### src/rtl/alu.sv
// rtl/alu.sv - single-cycle registered ALU: three carry-chain arithmetic ops and five bitwise ops
module alu #(
    parameter int WIDTH = 8
) (
    input  logic             clk,
    input  logic             rst,
    output logic             c_out,
    output logic [WIDTH-1:0] sum,
    input  logic [2:0]       oper,
    input  logic [WIDTH-1:0] a,
    input  logic [WIDTH-1:0] b,
    input  logic             c_in
);

    logic [WIDTH:0]   res;
    logic [WIDTH:0]   a_ext;
    logic [WIDTH:0]   b_ext;
    logic [WIDTH:0]   na_ext;
    logic [WIDTH:0]   nb_ext;
    logic [WIDTH:0]   ci_ext;
    logic [WIDTH:0]   nci_ext;
    logic [WIDTH-1:0] sum_d;
    logic [WIDTH-1:0] sum_q;
    logic             c_out_d;
    logic             c_out_q;

    // Inverted operands are WIDTH-bit complements, zero-extended before the add,
    // so the carry out of bit WIDTH-1 lands in bit WIDTH as a no-borrow flag.
    always_comb begin
        a_ext   = {1'b0, a};
        b_ext   = {1'b0, b};
        na_ext  = {1'b0, ~a};
        nb_ext  = {1'b0, ~b};
        ci_ext  = {{WIDTH{1'b0}}, c_in};
        nci_ext = {{WIDTH{1'b0}}, ~c_in};
        res     = '0;
        case (oper)
            3'd0:    res = a_ext + b_ext + ci_ext;
            3'd1:    res = a_ext + nb_ext + ci_ext;
            3'd2:    res = b_ext + na_ext + nci_ext;
            3'd3:    res = {1'b0, a | b};
            3'd4:    res = {1'b0, a & b};
            3'd5:    res = {1'b0, (~a) & b};
            3'd6:    res = {1'b0, a ^ b};
            default: res = {1'b0, ~(a ^ b)};
        endcase
    end

    always_comb begin
        sum_d   = res[WIDTH-1:0];
        c_out_d = res[WIDTH];
        if (rst) begin
            sum_d   = '0;
            c_out_d = 1'b0;
        end
    end

    always_ff @(posedge clk) begin
        sum_q   <= sum_d;
        c_out_q <= c_out_d;
    end

    assign sum   = sum_q;
    assign c_out = c_out_q;

endmodule

### config.mk
export PLATFORM = asap7
export DESIGN_NAME = alu
export DESIGN_NICKNAME = d
export VERILOG_FILES = /design/src/rtl/alu.sv
export SDC_FILE = /design/constraint.sdc
export NUM_CORES = 1
export LEC_CHECK = 0
export BUFFER_PORTS_ARGS = -buffer_cell BUFx2_ASAP7_75t_R
export CORE_MARGIN = 0.75
export CORE_UTILIZATION = 45
export CORNER = WC
export CTS_CLUSTER_DIAMETER = 10
export DETAILED_ROUTE_END_ITERATION = 8
export MAX_ROUTING_LAYER = M5
export PLACE_DENSITY = 0.67
export SETUP_SLACK_MARGIN = 40.0
export SLEW_MARGIN = 10
export SYNTH_ARGS = -nofsm -noshare
export SYNTH_HDL_FRONTEND = slang
export SYNTH_SLANG_ARGS = --single-unit
### constraint.sdc
# times in ps, capacitances in fF
create_clock -name clk -period 830 [get_ports clk]
set_clock_uncertainty 15 [all_clocks]
set_input_delay 83 -clock clk [delete_from_list [all_inputs] [get_ports clk]]
set_output_delay 83 -clock clk [all_outputs]
set_load 1 [all_outputs]
# Word level (Yosys, flattened, before mapping)
# Index checks and enable logic that the tools add are counted.
[word_totals]
elab_cells = 24
ff_bits = 9
input_bits = 22
output_inout_bits = 9
[op_classes]
mux = 1
n_eq_ne = 6
reduce_logical = 1
bitwise = 8
add_sub_neg = 6
[op_table]
columns = ["operator", "n"]
rows = [
  ["9-bit one-hot mux with 7 select lines", 1],
  ["8-bit by 8-bit adder with 9-bit output", 3],
  ["9-bit by 1-bit adder with 9-bit output", 3],
  ["8-bit NOT", 3],
  ["8-bit AND", 2],
  ["3-bit == test, second input constant", 3],
  ["8-bit bitwise OR", 1],
  ["8-bit bitwise XOR", 1],
  ["3-bit by 2-bit == test with 1-bit output, second input constant", 2],
  ["3-bit by 1-bit == test with 1-bit output, second input constant", 1],
  ["3-bit logical NOT", 1],
  ["1-bit NOT", 1],
]

# Logic depth before layout (Yosys ltp)
# Gate-level depths: netlist (run 1).
[depth]
ltp_word = 4
depth_mapped = 9
ltp_nobuf = 9

# Worst setup path after synthesis (run 1)
# OpenSTA, ideal clock, no wires.
[synth_timing]
path_kind = "input to register"
start = "input port a[0]"
end = "register c_out_q, in the netlist c_out"
path_buffers = 0
required_ps = 786.7
arrival_ps = 493.1
slack_ps = 293.5
setup_ps = 28.3
stages = 9
path_cell_list = "INVx1 > FAx1 > FAx1 > MAJx2 > AO221x1 > AO222x2 > NAND2x1 > AO221x1 > AND2x2"
[synth_via]
elab_chain_len = 4
elab_cells_between_ends = 8
cone_classes = "add/sub (6); mux (1); bitwise (1)"
[synth_lines]
columns = ["element", "line", "rtl"]
rows = [
  ["start: declaration", "10", "input logic [WIDTH-1:0] a,"],
  ["8-bit NOT", "32", "na_ext = {1'b0, ~a};"],
  ["8-bit by 8-bit adder with 9-bit output", "40", "3'd2: res = b_ext + na_ext + nci_ext;"],
  ["9-bit by 1-bit adder with 9-bit output", "40", ""],
  ["9-bit one-hot mux with 7 select lines (*)", "37", "case (oper)"],
  ["end signal: assignment", "60", "c_out_q <= c_out_d;"],
  ["end: declaration", "25", "logic c_out_q;"],
]
# Every way passes the cells marked *; elsewhere a longest branch is shown, timed or not.
# A chain may end at the register's enable or synchronous reset.

# Final worst setup path (run 1)
[layout_timing]
start = "input port b[0]"
end = "register c_out_q, in the netlist c_out"
[layout_via]
elab_chain_len = 4
elab_cells_between_ends = 8
cone_classes = "add/sub (6); mux (1); bitwise (1)"
[layout_lines]
columns = ["element", "line", "rtl"]
rows = [
  ["start: declaration", "11", "input logic [WIDTH-1:0] b,"],
  ["8-bit NOT", "33", "nb_ext = {1'b0, ~b};"],
  ["8-bit by 8-bit adder with 9-bit output", "39", "3'd1: res = a_ext + nb_ext + ci_ext;"],
  ["9-bit by 1-bit adder with 9-bit output", "39", ""],
  ["9-bit one-hot mux with 7 select lines (*)", "37", ""],
]
# Marked as above.

==> results of run 1 <==
## cells by family (layout without fill, tap and decap cells)
family,count (synthesis),in the layout
compound gates,81,81
xor+xnor,22,22
fa+ha+maj,13,13
buf+inv,54,68
flops,9,9
simple gates,71,71
## sequential cells by signal, indices dropped and copies added (netlist names)
| register | count |
|---|---|
| sum | 8 |
| c_out | 1 |
## final cells by class
class / instances / area, um2
multi-input cells: 187 / 21.93
flip-flops and latches: 9 / 2.624
repair buffers: 30 / 2.187
inverters: 34 / 1.502
fillers: 352 / 31.93
clock buffers: 4 / 0.2916
well taps: 58 / 1.691
## power by group through the flow
stage	logic (W)	registers (W)	clock network [W]
2_1_floorplan	0.0000299	0.0000121	0
3_3_place_gp	0.0000330	0.0000122	0
3_5_place_dp	0.0000332	0.0000122	0
4_1_cts	0.0000332	0.0000118	0.00000696
5_1_grt	0.0000349	0.0000119	0.00000736
6_report	0.0000333	0.0000118	0.00000688
## through the flow
step | cells | power [W] | setup slack (ps)
6_report | 322 | 0.00005205 | 301.5
5_1_grt | 322 | 0.00005416 | 288.2
3_3_place_gp | 318 | 0.00004521 | 242.6
2_1_floorplan | 250 | 0.00004206 | 293.5
3_5_place_dp | 318 | 0.00004534 | 236.4
4_1_cts | 322 | 0.00005203 | 301.0
## worst max-delay path, delay by kind of cell
kind	cells	cell delay, ps
buf+inv	2	57
compound gates	3	169
fa+ha+maj	3	190
simple gates	2	49
## placed cells by master, fill, tap and decap left out, drive strengths merged
| cell | synthesis | routed |
|---|---|---|
| AO221 | 6 | 6 |
| OA211 | 8 | 8 |
| BUF | 20 | 34 |
| FA | 4 | 4 |
| OA222 | 1 | 1 |
| AND4 | 2 | 2 |
| OR2 | 3 | 3 |
| AO21 | 21 | 21 |
| AO222 | 1 | 1 |
| OA221 | 1 | 1 |
| MAJ | 9 | 9 |
| OA31 | 1 | 1 |
| OA21 | 18 | 18 |
| AND2 | 22 | 22 |
| DFFHQN | 9 | 9 |
| AOI21 | 2 | 2 |
| AOI211 | 1 | 1 |
| AND3 | 6 | 6 |
| AOI22 | 2 | 2 |
| NAND2 | 13 | 13 |
| OAI21 | 3 | 3 |
| AO22 | 3 | 3 |
| OR3 | 10 | 10 |
| INV | 34 | 34 |
| NAND3 | 4 | 4 |
| AO32 | 8 | 8 |
| XOR2 | 12 | 12 |
| XNOR2 | 10 | 10 |
| OR4 | 2 | 2 |
| AO31 | 4 | 4 |
| AO211 | 1 | 1 |
| NOR2 | 9 | 9 |
## worst paths after layout
path,from,endpoint
worst max-delay path,b[0],c_out$_SDFF_PP0_
worst min-delay path,rst,sum[1]$_SDFF_PP0_
## layer usage
metal  up-vias  global-route usage [%]  part of all wire (%)
M2        1171                   17.55                    39
M3         123                   16.21                    50
M5           0                   1.646                   2.3
M4          17                   1.853                   8.9
M1         887                       -                     -
M7           -                       -                     0
M6           0                       -                     0
==> impl_metrics.yaml, run 1 <==
run_status:
  status: "completed"
power:
  power.share.clock_pct: 13.2
  peakVddDrop_mv: 0.3460
  p_leak_nw: 302.3
  powerDensity_mw_per_mm2: 1722
  p_int_w: 0.00003278
  comb_power_share_pct: 64.0
  switchingPower_w: 0.00001897
  pwr-share-seq_pct: 22.7
  sw_frac_of_total_pct: 36.45
placement:
  post_dp_cell_area_um2: 29.93
  gp_congestion: 0.5921
  io_buffer_count: 30
  dp_hpwl_um: 440.9
min_path:
  worst_hold_path_type: "in2reg"
  whs_path_depth: 3
layout:
  diodes: 0
  nets: 291
  area_growth_pct: 5.657
  layout-drive-gt1-share_pct: 47.35
  final_area_um2: 30.22
  fin_util_pct: 48.63
routing:
  route.m4.wl_um: 50
  drcViolationCount: 0
  viasPerCell: 6.826
  wl_m3_um: 279
  wl_um: 561
  dr.pass1.iters: 3
  vias: 2198
  drtIter0Drc: 44
  wl_m2_um: 217
  final_antenna_net_count: 0
  wl_per_cell_um: 1.742
grt:
  gr-usage-all-layers_pct: 10.07
  grt_pass1_wl_um: 909
  grt_pass1_vias: 2063
  grt.overflow.total: 0
  grt_start_max_net_pins: 26
clock_network:
  root_buffer: "BUFx2"
  postCtsHoldBufs: 0
  clk_pin_slew_worst_paths_ps: 25
  cts_tree: "built"
  numCtsBuffers: 3
  cts_setup_buffers: 0
  cts_sinks: 9
  cts_resized: 0
  h-tree-depth: 1
  clockBufferDepth: 2
synth:
  yosys.area_share.adder_pct: 6.983
  syn_inst: 250
  ys_seq_area_share_pct: 9.174
  synthTopCellsByArea: "DFFHQNx1 9.2%, AND2x2 6.7%, XOR2x2 6.7%"
  synthXorXnorAreaFrac_pct: 12.39
  synth_top_area_cell: "DFFHQNx1"
  synth_fp_nets: 276
  postSynth.asyncResetShare_pct: 0
  synth_comb_area_leader: "compound AO/OA/AOI/OAI gates"
  ys.flop_type: "DFFHQNx1"
  ys_ff_latch: 9
  syn-cell-area_um2: 28.61
  synth_common_cells: "33 x INVx1, 22 x AND2x2, 21 x AO21x1"
  syn-mean-instance-area_um2: 0.1144
  synth.distinct_cells: 38
  synth-simple-area-share_pct: 22.94
  synth_top_area_share_pct: 9.174
  synth-compound-area-share_pct: 34.35
  yosys_warnings: 1
  yosys.cell_count.top_type: "INVx1"
floorplanning:
  core_area_um2: 62.15
  die_w_um: 9.473
  placement_rows: 29
  fp.dieH_um: 9.473
  initial_core_util_pct: 46.02
  pin_count: 31
  die_area_um2: 89.74
timing:
  slew_headroom_pct: 37.00
  worstMarginPinSlew_ps: 201.6
  tns_ps: 0
  whs_ps: 42.12
  final.min_clock_period_ps: 528.5
  max_freq_mhz: 1892
  hold_viol: 0
  timing.final.crit_share_pct: 63.67
  maxSlewViolCount: 0
  grt_setup_unrepaired: "no"
  finalSetupViolCount: 0
worst_setup_path:
  crit_fanout: 5
  cp.required_ps: 851
  crit_path_top_delay_cell: "AO222x2"
  critPathMaxStageDelay_ps: 68
  critPathCaptureType: "register"
  cp_cell_sequence: "BUFx2 > INVx1 > FAx1 > FAx1 > MAJx2 > AO221x1 > AO222x2 > NAND2x1 > AO221x1 > AND2x2"
  critPathKind: "in2reg"
  worstPathArrival_ps: 549
  cp-start-kind: "primary input"
flow_run:
  maxCapViolCount: 0
Power figures use the tool's default switching activity.
==> inputs of run 2 (changes only) <==
clock period = 550 ps   (was 830 ps; I/O delays follow)
==> run 2 against run 1 <==
Hold slack lost 28 ps; critical endpoint is now sum[7]$_SDFF_PP0_; critical path depth unchanged; combinational power rose by 53%; clock power is 50% higher; sequential share of layout area down 0.13 points; first-iteration DRC count down 2.3%; critical path type unchanged; power increased by 52%; global-route usage increased by 0.39 points; non-clock buffer count rose by 6; die area unchanged; setup slack lost 240 ps; design area grew 1.5%; largest power group unchanged.
==> impl_metrics.yaml, run 2 (same netlist as run 1, synthesis figures left out) <==
layout:
  fin_util_pct: 49.35
  final_common_cell: "BUFx2"
  nets: 297
  diodes: 0
  fillers: 354
  area_growth_pct: 7.237
  seqCellArea_um2: 2.624
  layout-drive-gt1-share_pct: 48.52
  multi_input_area_um2: 21.93
  largest_reg_flops: 8
  layout_common_cells: "39 x BUFx2, 33 x INVx1, 22 x AND2x2"
worst_setup_path:
  cp.depth: 10
  critPathMaxStageDelay_ps: 61
  crit_family: "compound AO/OA/AOI/OAI gates"
  crit_fanout: 3
  cp-start-kind: "primary input"
  worstPathArrival_ps: 506
  crit_path_top_delay_cell: "OA221x2"
  cp.required_ps: 571
  critPathKind: "in2reg"
  path_buf_inv: 2
  cp_cell_sequence: "BUFx2 > INVx1 > FAx1 > MAJx2 > OA221x2 > OA222x2 > OR3x1 > XOR2x2 > AND3x1 > AO31x2"
  critPathCaptureType: "register"
routing:
  final_antenna_net_count: 0
  viasPerCell: 6.720
  drcViolationCount: 0
  vias: 2204
  wl_m3_um: 277
  route.m4.wl_um: 47
  wl_per_cell_um: 1.732
  wl_m2_um: 225
  drtIter0Drc: 43
  dr.pass1.iters: 4
  wl_um: 568
timing:
  worstMarginPinSlew_ps: 202.1
  final.min_clock_period_ps: 485.9
  tns_ps: 0
  hold_viol: 0
  finalSetupViolCount: 0
  maxSlewViolCount: 0
  slew_headroom_pct: 36.86
  grt_setup_unrepaired: "no"
  max_freq_mhz: 2058
  timing.final.crit_share_pct: 88.34
  whs_ps: 14.61
clock_network:
  root_buffer: "BUFx2"
  cts_resized: 0
  h-tree-depth: 1
  postCtsHoldBufs: 0
  clk_pin_slew_worst_paths_ps: 25
  cts_setup_buffers: 0
  clockBufferDepth: 2
  cts_tree: "built"
  numCtsBuffers: 3
  cts_sinks: 9
grt:
  grt.overflow.total: 0
  grt_pass1_wl_um: 942
  grt_start_max_net_pins: 24
  gr-usage-all-layers_pct: 10.46
  grt_pass1_vias: 2057
floorplanning:
  core_area_um2: 62.15
  fp.dieH_um: 9.473
  placement_rows: 29
  die_area_um2: 89.74
  die_w_um: 9.473
  pin_count: 31
  initial_core_util_pct: 46.02
placement:
  dp_hpwl_um: 451.1
  gp_congestion: 0.5966
  io_buffer_count: 30
power:
  peakVddDrop_mv: 0.5441
  p_leak_nw: 308.4
  powerDensity_mw_per_mm2: 2573
min_path:
  whs_path_depth: 3
  worstHoldEndpoint: "sum[1]$_SDFF_PP0_"
  hp-start: "rst"
  worst_hold_path_type: "in2reg"
flow_run:
  maxCapViolCount: 0
run_status:
  status: "completed"
-- run 2: cell types whose count changed in the layout (fill, tap and decap cells not counted) --
cell   delta
BUFx2     +5
BUFx3     +1
-- run 2: how the worst max path moves through the flow --
stage | from | to
2_1_floorplan | a[0] | c_out$_SDFF_PP0_
3_3_place_gp | a[0] | sum[7]$_SDFF_PP0_
3_5_place_dp | a[0] | sum[7]$_SDFF_PP0_
4_1_cts | a[0] | sum[7]$_SDFF_PP0_
5_1_grt | a[0] | sum[7]$_SDFF_PP0_
6_report | a[0] | sum[7]$_SDFF_PP0_
-- run 2: per-stage QoR --
| stage | instance area, um2 | total power [W] | std cells | setup WS, ps |
|---|---|---|---|---|
| 3_3_place_gp | 30.38 | 0.00006878 | 324 | 6.023 |
| 4_1_cts | 30.68 | 0.00007901 | 328 | 64.91 |
| 6_report | 30.68 | 0.00007892 | 328 | 64.13 |
| 5_1_grt | 30.68 | 0.00008221 | 328 | 54.36 |
| 2_1_floorplan | 28.61 | 0.00006332 | 250 | 41.53 |
| 3_5_place_dp | 30.38 | 0.00006896 | 324 | 0.4740 |
-- run 2: tightest hold or removal path, cell delays in order --
cell,delay [ps]
BUFx2,21
OR3x1,20
INVx1,9
-- run 2: report_power, final --
group | leakage [nW] | switching (W) | internal [W]
combinational | 279 | 0.0000237 | 0.0000268
sequential | 25.5 | 0.000000376 | 0.0000174
clock | 3.77 | 0.00000460 | 0.00000570
-- run 2: final cells by class --
| cell class | count | area share (%) |
|---|---|---|
| multi-input combinational | 187 | 71.48 |
| timing repair buffer | 36 | 8.603 |
| sequential | 9 | 8.555 |
| tap | 58 | 5.513 |
| inverter | 34 | 4.895 |
| clock buffer | 4 | 0.9506 |
-- run 2: per-layer routing --
metal	track usage, %	vias up	share of wire [%]
M7	-	-	0
M6	-	0	0
M5	1.937	0	3.0
M4	1.204	19	8.3
M3	16.43	117	49
M2	19.18	1170	40
M1	-	898	-
==> inputs of run 3 (changes only) <==
BUFFER_PORTS_ARGS = -buffer_cell BUFx3_ASAP7_75t_R   (was -buffer_cell BUFx2_ASAP7_75t_R)
==> run 3 against run 2 <==
Count of clock-buffer cells in the layout is the same; via count fell by 1.1%; cell count unchanged; critical path depth is the same; first-iteration DRC count shrank 14%; non-clock buffer count stayed put; critical path type unchanged; clock power is essentially flat; flip-flop and latch count stayed put; critical endpoint unchanged.
==> impl_metrics.yaml, run 3 (same netlist as run 1, synthesis figures left out) <==
power:
  p_total_w: 0.00008004
  powerDensity_mw_per_mm2: 2574
  switchingPower_w: 0.00002856
  p_leak_nw: 324.4
  peakVddDrop_mv: 0.5639
  p_int_w: 0.00005115
  sw_frac_of_total_pct: 35.68
  comb_power_share_pct: 64.7
  pwr-share-seq_pct: 22.3
  power.share.clock_pct: 13.0
clock_network:
  cts_setup_buffers: 0
  cts_tree: "built"
  clockBufferDepth: 2
  postCtsHoldBufs: 0
  numCtsBuffers: 3
  h-tree-depth: 1
  clk_pin_slew_worst_paths_ps: 25
  root_buffer: "BUFx2"
  cts_sinks: 9
  cts_resized: 0
routing:
  final_antenna_net_count: 0
  wl_um: 545
  drtIter0Drc: 37
  wl_m2_um: 222
  wl_m3_um: 272
  vias: 2179
  viasPerCell: 6.643
  highest_layer: "M5"
  route.m4.wl_um: 40
  wl_per_cell_um: 1.662
  drcViolationCount: 0
  dr.pass1.iters: 4
placement:
  dp_hpwl_um: 443.6
  pre_cts_slack_ps: 6.202
  post_dp_cell_area_um2: 30.81
  io_buffer_count: 30
  gp_congestion: 0.5796
flow_run:
  maxCapViolCount: 0
grt:
  gr-usage-all-layers_pct: 10.06
  grt_start_max_net_pins: 20
  grt_pass1_vias: 2000
  grt_pass1_wl_um: 913
  grt.overflow.total: 0
layout:
  diodes: 0
  largest_reg_flops: 8
  layout_common_cells: "33 x INVx1, 30 x BUFx3, 22 x AND2x2"
  layout-drive-gt1-share_pct: 48.52
  final_area_um2: 31.10
  final_common_cell: "INVx1"
  nets: 297
  area_growth_pct: 8.715
timing:
  worstMarginPinSlew_ps: 170.5
  grt_setup_unrepaired: "no"
  finalSetupViolCount: 0
  timing.final.crit_share_pct: 87.20
  hold_viol: 0
  slew_headroom_pct: 46.71
  final.min_clock_period_ps: 479.6
  tns_ps: 0
  maxSlewViolCount: 0
  whs_ps: 10.51
  max_freq_mhz: 2085
  fin_ws_ps: 70.38
floorplanning:
  pin_count: 31
  die_w_um: 9.473
  fp.dieH_um: 9.473
  placement_rows: 29
  die_area_um2: 89.74
  core_area_um2: 62.15
  initial_core_util_pct: 46.02
run_status:
  status: "completed"
worst_setup_path:
  crit_fanout: 3
  worstPathArrival_ps: 501
  critPathCaptureType: "register"
  cp-startpoint: "a[0]"
  critPathKind: "in2reg"
  cp-start-kind: "primary input"
  cp.required_ps: 571
  critPathCapture: "sum[7]$_SDFF_PP0_"
min_path:
  worst_hold_path_type: "in2reg"
[run 3: changes by cell type in the layout (fill, tap and decap cells not counted)]
cell | before | now
BUFx2 | 39 | 10
BUFx3 | 1 | 30
[run 3: power by group through the flow]
stage / clock (W) / sequential [W] / combinational (W)
after detailed placement: 0 / 0.0000183 / 0.0000518
final: 0.0000104 / 0.0000178 / 0.0000518
after floorplan: 0 / 0.0000183 / 0.0000450
after global routing: 0.0000111 / 0.0000179 / 0.0000545
after CTS: 0.0000105 / 0.0000178 / 0.0000519
after global placement: 0 / 0.0000183 / 0.0000517
[run 3: layout make-up]
| cell class | count | area [um2] |
|---|---|---|
| repair buffers | 36 | 3.062 |
| well taps | 58 | 1.691 |
| multi-input cells | 187 | 21.93 |
| inverters | 34 | 1.502 |
| clock buffers | 4 | 0.2916 |
| fillers | 331 | 31.06 |
| flip-flops and latches | 9 | 2.624 |
[run 3: layer usage]
| layer | vias up | track usage (%) |
|---|---|---|
| M7 | - | - |
| M6 | 0 | - |
| M5 | 0 | 1.792 |
| M4 | 15 | 1.853 |
| M3 | 110 | 15.61 |
| M2 | 1155 | 18.10 |
| M1 | 899 | - |
[run 3: per-stage QoR]
stage | utilization, % | instances
after floorplan | - | 250
after global placement | 49.57 | 324
after detailed placement | 49.57 | 324
after CTS | 50.04 | 328
after global routing | 50.04 | 328
final | 50.04 | 328
[run 3: worst max-delay path, cell delays in order]
cell,delay (ps)
BUFx3,25
INVx1,31
FAx1,50
MAJx2,58
OA221x2,60
OA222x2,50
OR3x1,47
XOR2x2,50
AND3x1,38
AO31x2,35
[run 3: how the worst min path moves through the flow]
stage	from	to	depth (start not counted)
finish	rst	sum[1]$_SDFF_PP0_	3
global route	rst	sum[1]$_SDFF_PP0_	3
CTS	rst	sum[1]$_SDFF_PP0_	3
detailed placement	rst	sum[1]$_SDFF_PP0_	3
global placement	rst	sum[1]$_SDFF_PP0_	3
floorplan	rst	sum[1]$_SDFF_PP0_	2
